===== config.mk =====
export PLATFORM = ihp-sg13g2
export DESIGN_NAME = rrot_8_pipe_flat
export DESIGN_NICKNAME = d
export VERILOG_FILES = /design/src/rtl/rrot_8_pipe_if.sv /design/src/rtl/rrot_8_pipe.sv /design/src/flat_wrapper.sv
export SDC_FILE = /design/constraint.sdc
export NUM_CORES = 1
export LEC_CHECK = 0
export BUFFER_PORTS_ARGS = -buffer_cell sg13g2_buf_2
export CORE_UTILIZATION = 55
export DETAILED_ROUTE_END_ITERATION = 12
export PLACE_DENSITY = 0.81
export SLEW_MARGIN = 20
export SYNTH_ARGS = -nofsm -noshare
export SYNTH_HDL_FRONTEND = slang
export SYNTH_SLANG_ARGS = --single-unit

===== constraint.sdc =====
create_clock -name clk -period 1.2 [get_ports clk]
set_clock_uncertainty 0.2 [all_clocks]
set_input_delay 0 -clock clk [delete_from_list [all_inputs] [get_ports clk]]
set_output_delay 0 -clock clk [all_outputs]
set_load 0.01 [all_outputs]

===== src/rtl/rrot_8_pipe_if.sv =====
// Valid/ready bundle for the pipelined right rotator: input word side and rotated output side.
// master drives words and consumer ready; slave is the rotator.
interface rrot_8_pipe_if #(
   parameter int WIDTH = 8,
   parameter int SEL_W = $clog2(WIDTH)
);
   logic             rrvalid;
   logic             rrready;
   logic [WIDTH-1:0] rrdata;
   logic [SEL_W-1:0] rrsel;
   logic             rroutvalid;
   logic             rroutready;
   logic [WIDTH-1:0] rrout;

   modport master (
      output rrvalid, rrdata, rrsel, rroutready,
      input  rrready, rroutvalid, rrout
   );

   modport slave (
      input  rrvalid, rrdata, rrsel, rroutready,
      output rrready, rroutvalid, rrout
   );
endinterface


===== src/rtl/rrot_8_pipe.sv =====
// Pipelined logarithmic right rotator, one registered stage per select bit (latency SEL_W edges).
// Ready ripples combinationally back through the stages, so a stalled pipe fills its bubbles and a draining pipe streams.
module rrot_8_pipe #(
   parameter int  WIDTH = 8,
   localparam int SEL_W = $clog2(WIDTH)
) (
   input logic          clk,
   input logic          rst,
   rrot_8_pipe_if.slave rr
);
   localparam int NSEL = (SEL_W > 1) ? SEL_W - 1 : 1;

   logic [WIDTH-1:0] dat_q [SEL_W];
   logic [WIDTH-1:0] dat_d [SEL_W];
   logic [SEL_W-1:0] sel_q [NSEL];
   logic [SEL_W-1:0] vld_q;
   logic [SEL_W:0]   rdy;

   assign rdy[SEL_W] = rr.rroutready;

   genvar k;
   generate
      for (k = 0; k < SEL_W; k++) begin : g_stg
         localparam int SH = 1 << k;
         logic             up_vld;
         logic             up_bit;
         logic [WIDTH-1:0] up_dat;

         if (k == 0) begin : g_src
            assign up_vld = rr.rrvalid;
            assign up_bit = rr.rrsel[0];
            assign up_dat = rr.rrdata;
         end else begin : g_src
            assign up_vld = vld_q[k-1];
            assign up_bit = sel_q[k-1][k];
            assign up_dat = dat_q[k-1];
         end

         // Low SH bits wrap around to the top.
         assign dat_d[k] = up_bit ? {up_dat[SH-1:0], up_dat[WIDTH-1:SH]} : up_dat;
         assign rdy[k]   = !vld_q[k] || rdy[k+1];

         always_ff @(posedge clk) begin
            if (rst) begin
               vld_q[k] <= 1'b0;
               dat_q[k] <= '0;
            end else if (rdy[k]) begin
               vld_q[k] <= up_vld;
               if (up_vld) begin
                  dat_q[k] <= dat_d[k];
               end
            end
         end

         // The last stage has no later select bits to carry.
         if (k < SEL_W - 1) begin : g_sel
            logic [SEL_W-1:0] sel_in;
            if (k == 0) begin : g_p
               assign sel_in = rr.rrsel;
            end else begin : g_p
               assign sel_in = sel_q[k-1];
            end

            always_ff @(posedge clk) begin
               if (rst) begin
                  sel_q[k] <= '0;
               end else if (rdy[k] && up_vld) begin
                  sel_q[k] <= sel_in;
               end
            end
         end
      end
   endgenerate

   assign rr.rrready    = rdy[0] && !rst;
   assign rr.rroutvalid = vld_q[SEL_W-1];
   assign rr.rrout      = dat_q[SEL_W-1];
endmodule


===== src/flat_wrapper.sv =====
// flat-port wrapper written by rule: the top's interface ports become plain ports
module rrot_8_pipe_flat 
#(
   parameter int  WIDTH = 8,
   localparam int SEL_W = $clog2(WIDTH)
)
  (clk, rst, rr_rrvalid, rr_rrdata, rr_rrsel, rr_rroutready, rr_rrready, rr_rroutvalid, rr_rrout);
  rrot_8_pipe_if #(.WIDTH(WIDTH)) rr_i ();
  input logic clk;
  input logic rst;
  input wire logic [$bits(rr_i.rrvalid)-1:0] rr_rrvalid;
  input wire logic [$bits(rr_i.rrdata)-1:0] rr_rrdata;
  input wire logic [$bits(rr_i.rrsel)-1:0] rr_rrsel;
  input wire logic [$bits(rr_i.rroutready)-1:0] rr_rroutready;
  output wire logic [$bits(rr_i.rrready)-1:0] rr_rrready;
  output wire logic [$bits(rr_i.rroutvalid)-1:0] rr_rroutvalid;
  output wire logic [$bits(rr_i.rrout)-1:0] rr_rrout;
  assign rr_i.rrvalid = rr_rrvalid;
  assign rr_i.rrdata = rr_rrdata;
  assign rr_i.rrsel = rr_rrsel;
  assign rr_i.rroutready = rr_rroutready;
  assign rr_rrready = rr_i.rrready;
  assign rr_rroutvalid = rr_i.rroutvalid;
  assign rr_rrout = rr_i.rrout;
  rrot_8_pipe #(.WIDTH(WIDTH)) u_core (.clk(clk), .rst(rst), .rr(rr_i));
endmodule

; Yosys cells after proc, flatten, opt, wreduce, memory -nomap -nowiden
; Memory sizes are Yosys's and may differ from the RTL's.
; Index checks and enable logic that the tools add are counted.
; Widths: inputs -> output; s select.
[word_totals]
word_cells = 48
output_inout_bits = 10
mem_bits_rw = 30
in_bits = 15
n_memories = 2
register_bits = 3
[op_classes]
bitwise = 5
reduce_logical = 10
n_mux = 28
[mem_list]
columns = memory, depth, width, rd, rd_ports_with_merged_regs, write_ports, line
row1 = u_core.dat_q, 3, 8, 3, 0, 3, rrot_8_pipe.sv:13  ; logic [WIDTH-1:0] dat_q [SEL_W];
row2 = u_core.sel_q, 2, 3, 2, 0, 2, rrot_8_pipe.sv:15  ; logic [SEL_W-1:0] sel_q [NSEL];
[ops]
columns = op, n
row1 = $mux 8, 6
row2 = $mux 1, 20
row3 = $mux 3, 2
row4 = $or 1x1->1, 5
row5 = $logic_not 1->1, 4
row6 = $logic_and 1x1->1, 3
row7 = $logic_or 1x1->1, 3

; Logic depth before layout (Yosys ltp)
[logic_depth]
word_depth = 9
ltp_mapped = 5
mapped_depth_nobuf = 3

; Least setup slack after synthesis
; Ideal clock, no wire load.
[synth_timing]
path_kind = register to register
startpoint = register u_core.vld_q[2] (netlist: u_core.rr.rroutvalid)
endpoint = memory u_core.dat_q[0][0]
path_stages_with_launch = 6
t_required_ps = 878
path_buffers = 2
arrival_time_ps = 763
setup_slack_ps = 115
synth_period_minus_slack_ps = 1085
setup_ps = 122
cell_sequence = dfrbpq_1 nand3b_1 buf_4 o21ai_1 buf_8 mux2_1
[synth_rtl]
columns = element, line
row1 = from (decl), rrot_8_pipe.sv:16  ; logic [SEL_W-1:0] vld_q;
row2 = "from (signal, indexed assignment)", rrot_8_pipe.sv:48  ; vld_q[k] <= up_vld;
row3 = to (decl), rrot_8_pipe.sv:13

==> metrics.cfg <==
[run_status]
status = finished clean

[global_routing]
grt_max_degree = 9
grt_pass1_vias = 1337
grt_pass1_wl_mm = 8.020
overflow = 0
antenna_found_initial = 0
track_usage = 0.06122

[drt]
firstDrtPassIters = 4
wl_mm = 4.748
via_per_inst = 5.114
vias = 1258
post_drt_wl_per_cell_um = 19.30
ant_nets = 0
drc_errors = 0
drt_iter0_drc = 68
metal3_length_mm = 1.795
dr_wl_metal4_um = 97
wl_metal2_mm = 2.856

[setup_path]
crit_path_end_kind = register
cp.required_ps = 1100
start_kind = input port
critPathBufInv = 3
critical_path.slowest_cell = dlygate4sd3_1
regToRegStartpoint = u_core.rr.rroutvalid$_SDFFE_PP0P_
slowest_delay_ps = 390
crit_type = in2reg
rr_worst_depth = 5
regToRegSetupSlack_ps = 80
worstPathArrival_ps = 1070
cp_top_family = buffers and inverters
crit_chain = dlygate4sd3_1 -> buf_2 -> mux2_1 -> dlygate4sd3_1 -> mux2_1
timing.rr.end = u_core.dat_q[1][6]$_SDFFCE_PN0P_
crit_fanout = 2

[timing]
worstMarginPinSlew_ps = 163.8
period_minus_slack_ps = 1165
max_freq_mhz = 858.6
whs_ps = 97.74
drv_slew = 0
slew_headroom = 0.9347
hold_viol_final = 0
setup_violations = 0
fin_tns_setup_ps = 0
drv_fanout = 0
min_period_over_period = 0.9706

[cts]
cts_root_buf = buf_4
clk_latency_ps = 220
htree_num_levels = 3
cts_tree = done
cts_sinks = 30
numCtsBuffers = 9
clockBufferDepth = 2
clkTransAtPathRegs_ps = 40

[hold_path]
holdPathEnd = u_core.dat_q[2][7]$_SDFFCE_PN0P_
min_path_type = reg2reg
hold_depth = 2
min_from = u_core.dat_q[2][7]$_SDFFCE_PN0P_

[place]
io_buffer_count = 24
postPlaceCellArea_sq_um = 3371
detailed_place_hpwl_mm = 3.455
place_congestion = 0.5325

[final_layout]
diodes = 0
final_area_sq_um = 3892
area.growth.synth_to_final_pct = 32.33
fin_nets = 261
post-route-util = 0.7892
drive_gt1_frac = 0.1667

[floorplan]
dieWidth_um = 108.1
tap_cells = 0
design.die.area_sq_um = 11690
dieHeight_um = 108.1
fp.coreArea_sq_um = 4932
initial_core_util = 0.5964
row_count = 18
pin_count = 25

[pwr]
power_leakage_nw = 94.67
ir_drop_v = 0.005169
p_per_area_nw_per_um2 = 557.2
fin_total_pwr_w = 0.002169

[synthesis]
synth_top_area_share = 0.4997
ys_seq_area_frac = 0.4997
yosysUniqueCellTypes = 18
synth_ff_type = dfrbpq_1
ys_ff_latch = 30
yosysTopAreaCell = dfrbpq_1
synth_area_leaders = dfrbpq_1 50%, mux2_1 21%, a21o_1 4.3%, a21oi_1 3.7%, nor2b_1 3.4%
ys_top_cells_by_count = 34 x mux2_1, 30 x dfrbpq_1, 12 x a21oi_1, 12 x inv_1, 11 x nor2b_1
synth.avg_cell_area_sq_um = 18.85
synth.most_common_cell = mux2_1
ys.warnings.count = 1
syn-cell-area_sq_um = 2941
syn_inst = 156

[job]
drv_cap = 0

## final cells by class
class / count / area (sq um)
Inverter: 13 / 72.58
Timing Repair Buffer: 64 / 734.8
Tie cell: 30 / 217.7
Sequential cell: 30 / 1470
Multi-Input combinational cell: 98 / 1256
Fill cell: 196 / 1040
Clock inverter: 2 / 10.89
Clock buffer: 9 / 130.6
## flip-flops by register name (all words and copies together) (netlist names)
name / cells
u_core.dat_q: 24
u_core.sel_q: 3
u_core.g_stg.up_vld: 2
u_core.rr.rroutvalid: 1
## through the flow
step,setup WS [ps],cells
floorplan,114.9,185
CTS,23.18,246
finish,35.26,246
global route,-3.135,246
global placement,38.29,211
detailed placement,18.17,211
## worst max-delay path by stage
stage | depth (start not counted) | slack, ps | startpoint | to
final | 5 | 40 | rr_rrdata[2] | u_core.dat_q[0][1]$_SDFFCE_PN0P_
after global routing | 7 | -3 | rr_rroutready | u_core.dat_q[1][1]$_SDFFCE_PN0P_
after CTS | 7 | 20 | rr_rroutready | u_core.dat_q[1][6]$_SDFFCE_PN0P_
after detailed placement | 4 | 20 | u_core.rr.rroutvalid$_SDFFE_PP0P_ | u_core.dat_q[0][7]$_SDFFCE_PN0P_
after global placement | 4 | 40 | u_core.rr.rroutvalid$_SDFFE_PP0P_ | u_core.dat_q[0][5]$_SDFFCE_PN0P_
after floorplan | 5 | 110 | u_core.rr.rroutvalid$_SDFFE_PP0P_ | u_core.dat_q[0][0]$_SDFFCE_PN0P_
## cells in the final DEF (no fill, tap or decap), drive strengths merged
master	n
dlygate4sd3	22
nand3b	1
a21o	10
tiehi	30
inv	15
o21ai	10
a21oi	12
dfrbpq	30
mux2	34
and2	1
buf	51
nand2b	10
and3	1
nor2b	11
nand4	8
## logic make-up after synthesis
| group | share of synthesized area |
|---|---|
| muxes | 0.2097 |
| AOI/OAI and AO/OA | 0.1110 |
| and+or+nand+nor | 0.1061 |
| DFF | 0.4997 |
| buffers and inverters | 0.07094 |
| other | 0.002468 |
## worst reg2reg max path: cells and delay by family, from the launching register on
kind,cells,stage delay (ps)
simple gates,2,230
flops,1,200
buf+inv,2,250
compound gates,1,120
## power breakdown
part | total [W] | switching, W | internal, W
sequential | 0.00142 | 0.0000176 | 0.00140
combinational | 0.000234 | 0.0000826 | 0.000151
clock | 0.000512 | 0.000234 | 0.000278
## metal layers
| metal | part of all wire | up-vias | track usage |
|---|---|---|---|
| Metal5 | 0 | - | 0 |
| Metal4 | 0.020 | 0 | 0 |
| Metal3 | 0.38 | 24 | 0.08174 |
| Metal2 | 0.60 | 529 | 0.1759 |
| Metal1 | - | 705 | - |
## timing repair
action / in CTS / in global routing
resized for setup: 0 / 2
pin swaps: 1 / 0
setup buffers: 2 / 0
endpoints found under the setup margin: 3 / 8
endpoints found under the hold margin: 22 / 0
hold buffers: 22 / 0
(Power assumes the default switching activity.)
